### src/rtl/alu_pipe.sv
// Two-stage pipelined integer ALU with a split lookahead adder.
// Low half adds in stage 1, high half in stage 2 via a registered carry.
module alu_cla #(
  parameter int W     = 16,
  parameter int GROUP = 4
) (
  input  logic [W-1:0] a,
  input  logic [W-1:0] b,
  input  logic         cin,
  output logic [W-1:0] sum,
  output logic         cout
);
  localparam int NG = W / GROUP;

  logic [W-1:0] g;
  logic [W-1:0] p;
  logic         gg;
  logic         pg;
  logic         cg;
  logic         ci;

  assign g = a & b;
  assign p = a ^ b;

  // group generate/propagate, group carry chain, then bit sums per group
  always_comb begin
    sum = '0;
    cg  = cin;
    gg  = 1'b0;
    pg  = 1'b1;
    ci  = 1'b0;
    for (int j = 0; j < NG; j++) begin
      gg = 1'b0;
      pg = 1'b1;
      for (int i = 0; i < GROUP; i++) begin
        gg = g[j*GROUP+i] | (p[j*GROUP+i] & gg);
        pg = pg & p[j*GROUP+i];
      end
      ci = cg;
      for (int i = 0; i < GROUP; i++) begin
        sum[j*GROUP+i] = p[j*GROUP+i] ^ ci;
        ci = g[j*GROUP+i] | (p[j*GROUP+i] & ci);
      end
      cg = gg | (pg & cg);
    end
    cout = cg;
  end
endmodule

module alu_pipe #(
  parameter int WIDTH = 32,
  parameter int GROUP = 4,
  parameter int TAG_W = 5
) (
  input  logic             clk,
  input  logic             rst,
  input  logic             in_valid,
  output logic             in_ready,
  input  logic [2:0]       in_op,
  input  logic [WIDTH-1:0] in_a,
  input  logic [WIDTH-1:0] in_b,
  input  logic [TAG_W-1:0] in_tag,
  output logic             out_valid,
  input  logic             out_ready,
  output logic [WIDTH-1:0] out_result,
  output logic [TAG_W-1:0] out_tag,
  output logic             out_zero,
  output logic             out_overflow,
  output logic             out_carry
);
  localparam int HALF = WIDTH / 2;

  localparam logic [2:0] OP_AND  = 3'b000;
  localparam logic [2:0] OP_OR   = 3'b001;
  localparam logic [2:0] OP_ADD  = 3'b010;
  localparam logic [2:0] OP_SUB  = 3'b011;
  localparam logic [2:0] OP_SLT  = 3'b100;
  localparam logic [2:0] OP_SLTU = 3'b101;
  localparam logic [2:0] OP_XOR  = 3'b110;
  localparam logic [2:0] OP_NOR  = 3'b111;

  logic             s1_valid;
  logic             s2_load;
  logic             accept;
  logic             is_sub;
  logic [WIDTH-1:0] b_x;
  logic [WIDTH-1:0] logic_res;
  logic [HALF-1:0]  lo_sum;
  logic             lo_carry;

  logic [2:0]       s1_op;
  logic [TAG_W-1:0] s1_tag;
  logic [HALF-1:0]  s1_lo_sum;
  logic             s1_lo_carry;
  logic [HALF-1:0]  s1_a_hi;
  logic [HALF-1:0]  s1_b_hi;
  logic [WIDTH-1:0] s1_logic;

  logic [HALF-1:0]  hi_sum;
  logic             co;
  logic             v;
  logic [WIDTH-1:0] res;
  logic             res_ovf;
  logic             res_cy;

  assign s2_load  = s1_valid && (!out_valid || out_ready);
  assign in_ready = !rst && (!s1_valid || s2_load);
  assign accept   = in_valid && in_ready;
  assign is_sub   = (in_op == OP_SUB) || (in_op == OP_SLT)
                 || (in_op == OP_SLTU);
  assign b_x      = is_sub ? ~in_b : in_b;

  // full-width logic result, registered alongside the add operands
  always_comb begin
    logic_res = '0;
    unique case (in_op)
      OP_AND:  logic_res = in_a & in_b;
      OP_OR:   logic_res = in_a | in_b;
      OP_XOR:  logic_res = in_a ^ in_b;
      OP_NOR:  logic_res = ~(in_a | in_b);
      default: logic_res = '0;
    endcase
  end

  alu_cla #(.W(HALF), .GROUP(GROUP)) u_lo (
    .a    (in_a[HALF-1:0]),
    .b    (b_x[HALF-1:0]),
    .cin  (is_sub),
    .sum  (lo_sum),
    .cout (lo_carry)
  );

  alu_cla #(.W(HALF), .GROUP(GROUP)) u_hi (
    .a    (s1_a_hi),
    .b    (s1_b_hi),
    .cin  (s1_lo_carry),
    .sum  (hi_sum),
    .cout (co)
  );

  // stage 1 register: low-half sum plus everything stage 2 needs
  always_ff @(posedge clk) begin
    if (rst) begin
      s1_valid    <= 1'b0;
      s1_op       <= '0;
      s1_tag      <= '0;
      s1_lo_sum   <= '0;
      s1_lo_carry <= 1'b0;
      s1_a_hi     <= '0;
      s1_b_hi     <= '0;
      s1_logic    <= '0;
    end else begin
      s1_valid <= accept || (s1_valid && !s2_load);
      if (accept) begin
        s1_op       <= in_op;
        s1_tag      <= in_tag;
        s1_lo_sum   <= lo_sum;
        s1_lo_carry <= lo_carry;
        s1_a_hi     <= in_a[WIDTH-1:HALF];
        s1_b_hi     <= b_x[WIDTH-1:HALF];
        s1_logic    <= logic_res;
      end
    end
  end

  // stage 2: finish the sum, pick the result and derive flags
  always_comb begin
    v = (s1_a_hi[HALF-1] == s1_b_hi[HALF-1])
     && (hi_sum[HALF-1] != s1_a_hi[HALF-1]);
    res     = '0;
    res_ovf = 1'b0;
    res_cy  = 1'b0;
    unique case (s1_op)
      OP_ADD, OP_SUB: begin
        res     = {hi_sum, s1_lo_sum};
        res_ovf = v;
        res_cy  = co;
      end
      OP_SLT: begin
        res[0] = hi_sum[HALF-1] ^ v;
        res_cy = co;
      end
      OP_SLTU: begin
        res[0] = ~co;
        res_cy = co;
      end
      default: res = s1_logic;
    endcase
  end

  // output register: loads on advance, holds under backpressure
  always_ff @(posedge clk) begin
    if (rst) begin
      out_valid    <= 1'b0;
      out_result   <= '0;
      out_tag      <= '0;
      out_zero     <= 1'b0;
      out_overflow <= 1'b0;
      out_carry    <= 1'b0;
    end else if (s2_load) begin
      out_valid    <= 1'b1;
      out_result   <= res;
      out_tag      <= s1_tag;
      out_zero     <= (res == '0);
      out_overflow <= res_ovf;
      out_carry    <= res_cy;
    end else if (out_ready) begin
      out_valid <= 1'b0;
    end
  end
endmodule

### config.mk
export PLATFORM = ihp-sg13g2
export DESIGN_NAME = alu_pipe
export DESIGN_NICKNAME = d
export VERILOG_FILES = /design/src/rtl/alu_pipe.sv
export SDC_FILE = /design/constraint.sdc
export NUM_CORES = 1
export LEC_CHECK = 0
export BUFFER_PORTS_ARGS = -buffer_cell sg13g2_buf_2
export CAP_MARGIN = 20
export CORE_ASPECT_RATIO = 1.4
export CORE_UTILIZATION = 30
export DETAILED_ROUTE_END_ITERATION = 12
export PLACE_DENSITY_LB_ADDON = 0.2
export SLEW_MARGIN = 20
export SYNTH_ARGS = -nofsm -noshare
export SYNTH_HDL_FRONTEND = slang
export SYNTH_HIERARCHICAL = 1
export SYNTH_SLANG_ARGS = --single-unit
### constraint.sdc
create_clock -name clk -period 2.87 [get_ports clk]
set_input_delay 0.287 -clock clk [delete_from_list [all_inputs] [get_ports clk]]
set_output_delay 0.287 -clock clk [all_outputs]
set_load 0.005 [all_outputs]
==> results of run 1 <==
-- area by class of cell --
| class | instances | area (µm²) | share of cell area (%) |
|---|---|---|---|
| multi-input cells | 929 | 9910 | 45.6 |
| flip-flops and latches | 131 | 6420 | 29.5 |
| clock buffers | 49 | 2220 | 10.2 |
| repair buffers | 233 | 1920 | 8.81 |
| tie cells | 131 | 951 | 4.37 |
| inverters | 57 | 318 | 1.46 |
| clock inverters | 3 | 16.3 | 0.0751 |
-- layer usage --
metal,GRT usage (%),vias to the layer above
Metal1,-,4869
Metal3,10.5,163
Metal4,0.0452,0
Metal2,19.7,4132
Metal5,0,-
-- kinds of logic after synthesis --
family | Yosys count | synth area share (%)
and+or+nand+nor | 441 | 23.2
AOI/OAI and AO/OA | 336 | 19.8
buffers and inverters | 145 | 7.74
DFF | 131 | 36.2
xor gates and xnor gates | 128 | 10.5
muxes | 24 | 2.46
other | 1 | 0.0410
-- worst min path at each step --
stage	start	endpoint	slack, ns	cells past startpoint
2_1_floorplan	s1_a_hi[12]$_SDFFE_PP0P_	s1_a_hi[12]$_SDFFE_PP0P_	0.27	2
3_3_place_gp	s1_tag[3]$_SDFFE_PP0P_	out_tag[3]$_SDFFE_PP0P_	0.28	2
3_5_place_dp	s1_tag[1]$_SDFFE_PP0P_	out_tag[1]$_SDFFE_PP0P_	0.29	2
4_1_cts	in_tag[2]	s1_tag[2]$_SDFFE_PP0P_	0.10	3
5_1_grt	in_tag[3]	s1_tag[3]$_SDFFE_PP0P_	0.12	3
6_report	in_tag[2]	s1_tag[2]$_SDFFE_PP0P_	0.16	3
-- cells in the mapped netlist, drive strengths merged --
cell	number
mux2	24
a21o	48
inv	57
nor3	67
nor2	103
o21ai	128
or2	6
tiehi	1
a21oi	87
a22oi	41
buf	88
nand4	14
or4	2
dfrbpq	131
nand2b	29
nand2	72
and2	18
xor2	33
nor2b	8
and3	2
nand3	27
xnor2	95
nor4	16
a221oi	32
nand3b	69
or3	8
-- flip-flops by register name, indices dropped and copies added, names as in the netlist, 3 cells and up --
signal,count
s1_b_hi,16
s1_op,3
s1_lo_sum,16
s1_tag,5
s1_a_hi,16
out_tag,5
out_result,32
s1_logic,32
-- power breakdown --
part           switching, mW  internal (mW)
clock                  0.832           2.47
combinational          0.528          0.383
sequential            0.0982           2.66
total                   1.46           5.52
-- worst register-to-register path: cells and delay by family, from the launching register on --
kind             cells  stage delay [ns]
flip-flops           1             0.26
AND/OR/NAND/NOR      7             0.96
AO/OA/AOI/OAI        8             1.02
XOR/XNOR             1             0.23
==> out/results.ini, run 1 <==
[run_status]
status=complete, but fails checks
violations=max-fanout violations

[route]
drc_errors=0
dr_wl_metal3_mm=17.3
dr.pass1.iters=5
drtAntennaViolNets=0
wirelength_mm=42.8
wl_metal2_mm=24.5
wl_per_cell_um=27.9
via_per_inst=5.98
top_layer_used=Metal4
drtIter0Drc=503
wl_metal4_mm=1.04
vias=9164

[power]
finalPower_mw=6.98
peakVddDrop_v=0.00923
p_leak_nw=2370
power_density_nw_per_um2=321

[global_route]
overflow=0
antenna_found_initial=0
grt_pass1_wl_mm=64.2
grt_pass1_vias=9201
grt_max_degree=17
track_usage_pct=7.29

[critical_path]
cp_max_fo=7
start_kind=register
r2r_setup_slack_ns=0.29
reg2reg_depth=16
crit_required_ns=3.03
end_kind=register
crit_cells=16
critPathSlowestCell=dfrbpq_1
cp_top_family=compound AO/OA/AOI/OAI gates
crit_top_cell=o21ai_1
max_stage_delay_ns=0.26
r2r_start=s1_a_hi[9]$_SDFFE_PP0P_
endpoint=out_result[0]$_SDFFE_PP0P_
path_buf_inv=0
cp-startpoint=s1_a_hi[9]$_SDFFE_PP0P_
crit_type=register to register
cp.arrival_ns=2.75
cp_cell_sequence=a22oi_1, or3_2, nand3_1, a21oi_2, nand3b_1, a21oi_2, nor3_1, or4_1, nor3_2, xnor2_1, a21o_1, o21ai_1, o21ai_1, a221oi_1, o21ai_1, nor2b_1
r2r_end=out_result[0]$_SDFFE_PP0P_

[sta]
fin_skew_ns=0.00350
fin_crit_ns=2.58
rsz0062_at_grt=no
fmax_mhz=387
report.final.hold_viol_count=0
fin_ws_ns=0.287
setup-violations-final=0
timing.final.crit_share_pct=90.0
relSlewSlack_pct=83.9
fin_setup_tns_ns=0
tightest_slew_ns=0.403
slew_violations=0
hold_ws_ns=0.157
drv_fanout=1

[floorplan]
io_pins=118
dieArea_um2=77500
row_count=75
n_tap_cell=0
die_w_um=240
core_um2=58100
start_util_pct=30.5
die_y_um=322

[logic_synthesis]
mappedNetlistArea_um2=17700
yosysSeqAreaShare_pct=36.2
synth_seq_cells=131
syn_avg_cell_area_um2=14.7
yosys_warnings=5
ys_types=40
synth_top_area_share_pct=36.2
yosysTopAreaCell=dfrbpq_1
syn-instance-count=1206
synthTopCellsByArea=dfrbpq_1 36%, xnor2_1 7.8%, o21ai_1 6.6%, nand3b_1 4.9%, a21oi_1 4.1%

[place]
dp_slack_ns=0.148
place_area_um2=19500
portBuffers=117
gp_congestion=0.484
place_inst=1481
dp.final_hpwl_mm=34.6

[cells_and_area]
final_layout_size_suffix_gt1_share_pct=13.0
final_cells=1533
final_util_pct=37.4
layout.nets=1608
diodes=0
syn2layout_area_growth_pct=22.9
mostFrequentLayoutCells=131 x dfrbpq_1, 131 x tiehi, 128 x o21ai_1, 120 x buf_2, 112 x buf_1
n_fill_cell=3822
design_area_um2=21800

[cts]
cts_tree=built
ctsHoldBuffers=0
numCtsBuffers=49
cts_resized=0
clock-sinks=131
htree_levels=5
ctsRootBufferMaster=buf_16
post_cts.repair.setup_buffers=0
clock_latency_ns=0.29
clk_pin_slew_ns=0.02
clk_path_buf_depth=3

[job]
cap_violations=0

[min_path]
hp-class=primary input to register

Note: power is estimated with default switching activity, not from simulation.
==> inputs of run 2 (changes only) <==
--- a/config.mk
+++ b/config.mk
@@ -7,2 +7,3 @@
 export LEC_CHECK = 0
+export ABC_CLOCK_PERIOD_IN_PS = 2870
 export BUFFER_PORTS_ARGS = -buffer_cell sg13g2_buf_2
==> constraint.sdc (replaced) <==
create_clock -name clk -period 2.87 [get_ports clk]
set_input_delay 0.7175 -clock clk [delete_from_list [all_inputs] [get_ports clk]]
set_output_delay 0.7175 -clock clk [all_outputs]
set_load 0.01 [all_outputs]
==> run 2 against run 1 <==
  * The run still ends with max-fanout violations unresolved
  * First-iteration DRC count is 8.3% higher
  * Via count is 1.4% higher
  * Critical path depth is 2 higher
  * Clock power hardly changed
  * Power hardly changed
  * Flip-flop and latch count stayed put
  * Critical path type is now primary input to register
  * Critical endpoint is now s1_lo_sum[11]$_SDFFE_PP0P_
  * Largest cell class unchanged
  * Largest power group unchanged
==> out/results.ini, run 2 (synthesized netlist as in run 1, its figures left out) <==
[cts]
clk_pin_slew_ns=0.02  ; about the same
htree_levels=5  ; unchanged
ctsRootBufferMaster=buf_16  ; unchanged
clock-sinks=131  ; unchanged
clk_path_buf_depth=3  ; unchanged
clock_latency_ns=0.29  ; about the same
cts_tree=built  ; unchanged
numCtsBuffers=49  ; unchanged

[power]
pwr-share-clk_pct=47.3  ; was 47.4%
p_leak_nw=2370  ; about the same
p_switching_mw=1.45  ; was 1.46 mW
comb_power_share_pct=13.2  ; was 13.1%
p_sw_share_pct=20.8  ; was 20.9%
power_density_nw_per_um2=319  ; was 321 nW/µm²
intPower_mw=5.52  ; about the same
peakVddDrop_v=0.0110  ; was 0.00923 V
seq_power_share_pct=39.5  ; was 39.6%

[route]
wirelength_mm=42.6  ; was 42.8 mm
drtAntennaViolNets=0  ; unchanged
drc_errors=0  ; unchanged
dr_wl_metal3_mm=17.2  ; was 17.3 mm
top_layer_used=Metal4  ; unchanged
drtIter0Drc=545  ; was 503
wl_metal4_um=905  ; was 1.04 mm
dr.pass1.iters=4  ; was 5
wl_per_cell_um=27.5  ; was 27.9 µm
wl_metal2_mm=24.5  ; about the same
via_per_inst=6.00  ; was 5.98
vias=9291  ; was 9164

[cells_and_area]
design_area_um2=21900  ; was 21800 µm²
final_layout_size_suffix_gt1_share_pct=13.2  ; was 13.0%
mostFrequentLayoutCells=131 x dfrbpq_1, 131 x tiehi, 128 x o21ai_1, 125 x buf_2, 122 x buf_1  ; was 131 x dfrbpq_1, 131 x tiehi, 128 x o21ai_1, 120 x buf_2, 112 x buf_1
layout.nets=1624  ; was 1608
top_regs=out_result x32, s1_logic x32  ; unchanged
syn2layout_area_growth_pct=23.6  ; was 22.9%
diodes=0  ; unchanged

[floorplan]
start_util_pct=30.5  ; unchanged
n_tap_cell=0  ; unchanged
io_pins=118  ; unchanged
die_y_um=322  ; unchanged
row_count=75  ; unchanged
core_um2=58100  ; unchanged
dieArea_um2=77500  ; unchanged
die_w_um=240  ; unchanged

[critical_path]
crit_required_ns=3.03  ; about the same
cp.arrival_ns=2.70  ; was 2.75 ns
end_kind=register  ; unchanged
start_kind=primary input  ; was register
crit_type=primary input to register  ; was register to register
cp_max_fo=8  ; was 7

[min_path]
hp-class=register to register  ; was primary input to register

[global_route]
grt_max_degree=17  ; unchanged
grt_pass1_wl_mm=64.3  ; was 64.2 mm
overflow=0  ; unchanged
track_usage_pct=7.31  ; was 7.29%
antenna_found_initial=0  ; unchanged
grt_pass1_vias=9361  ; was 9201

[job]
cap_violations=0  ; unchanged

[sta]
fin_skew_ns=0.00517  ; was 0.00350 ns
relSlewSlack_pct=84.4  ; was 83.9%
fin_crit_ns=2.54  ; was 2.58 ns
fmax_mhz=394  ; was 387 MHz
report.final.hold_viol_count=0  ; unchanged
timing.final.crit_share_pct=88.5  ; was 90.0%
rsz0062_at_grt=no  ; unchanged
tightest_slew_ns=0.390  ; was 0.403 ns
fin_setup_tns_ns=0  ; unchanged
setup-violations-final=0  ; unchanged
drv_fanout=1  ; unchanged
slew_violations=0  ; unchanged

[place]
dp.final_hpwl_mm=34.8  ; was 34.6 mm
gp_congestion=0.486  ; was 0.484
place_area_um2=19600  ; was 19500 µm²
portBuffers=117  ; unchanged

[run_status]
status=complete, but fails checks  ; unchanged
violations=max-fanout violations  ; unchanged

[run 2: cell types whose count changed in the layout (fill, tap and decap cells not counted)]
cell | before | now
buf_4 | 1 | 2
buf_2 | 120 | 125
buf_1 | 112 | 122
[run 2: path summary, 6_finish.rpt]
path,to,depth (start not counted),start,slack (ns)
min,out_tag[1]$_SDFFE_PP0P_,2,s1_tag[1]$_SDFFE_PP0P_,0.29
max,s1_lo_sum[11]$_SDFFE_PP0P_,18,in_op[0],0.33
min reg2reg,out_tag[1]$_SDFFE_PP0P_,2,s1_tag[1]$_SDFFE_PP0P_,0.29
max reg2reg,out_zero$_SDFFE_PP0P_,15,s1_b_hi[0]$_SDFFE_PP0P_,0.37
[run 2: worst max-delay path, cell delays in order]
cell      delay [ns]
buf_2           0.08
inv_2           0.04
nor3_1          0.10
a21oi_1         0.06
buf_4           0.12
buf_2           0.11
xnor2_1         0.13
a221oi_1        0.12
o21ai_1         0.16
nand4_1         0.08
nand4_1         0.23
a21oi_1         0.17
a221oi_1        0.07
a21oi_1         0.19
a21o_1          0.12
and3_1          0.11
nand2_1         0.05
o21ai_1         0.04
[run 2: power by group through the flow]
stage / sequential (mW) / combinational, mW / clock [mW]
floorplan: 2.74 / 0.675 / 0
global placement: 2.77 / 0.913 / 0
global route: 2.78 / 1.04 / 3.43
finish: 2.76 / 0.923 / 3.30
detailed placement: 2.78 / 0.923 / 0
CTS: 2.76 / 0.929 / 3.33
[run 2: final cells by class]
class / instances / area, µm²
fillers: 3802 / 36200
inverters: 57 / 318
flip-flops and latches: 131 / 6420
tie cells: 131 / 951
clock buffers: 49 / 2220
repair buffers: 249 / 2050
multi-input cells: 929 / 9910
clock inverters: 3 / 16.3
[run 2: metal layers]
| layer | up-vias | track usage, % |
|---|---|---|
| Metal1 | 4910 | - |
| Metal2 | 4247 | 19.6 |
| Metal3 | 134 | 10.6 |
| Metal4 | 0 | 0 |
| Metal5 | - | 0 |
[run 2: what timing repair did]
action | 4_1_cts | 5_1_grt
gates resized for setup | 0 | 0
setup buffers | 0 | 1
setup endpoints to repair | 0 | 1
hold buffers | 0 | 0
[run 2: stage by stage]
stage	std cells	hold slack (ns)	util (%)	setup slack, ns	power (mW)
detailed placement	1496	0.291	33.8	0.00892	3.70
CTS	1548	0.298	37.7	0.258	7.02
finish	1549	0.294	37.7	0.331	6.98
global route	1549	0.310	37.7	0.00629	7.24
floorplan	1336	0.272	-	0.115	3.42
global placement	1496	0.286	33.8	0.0985	3.69
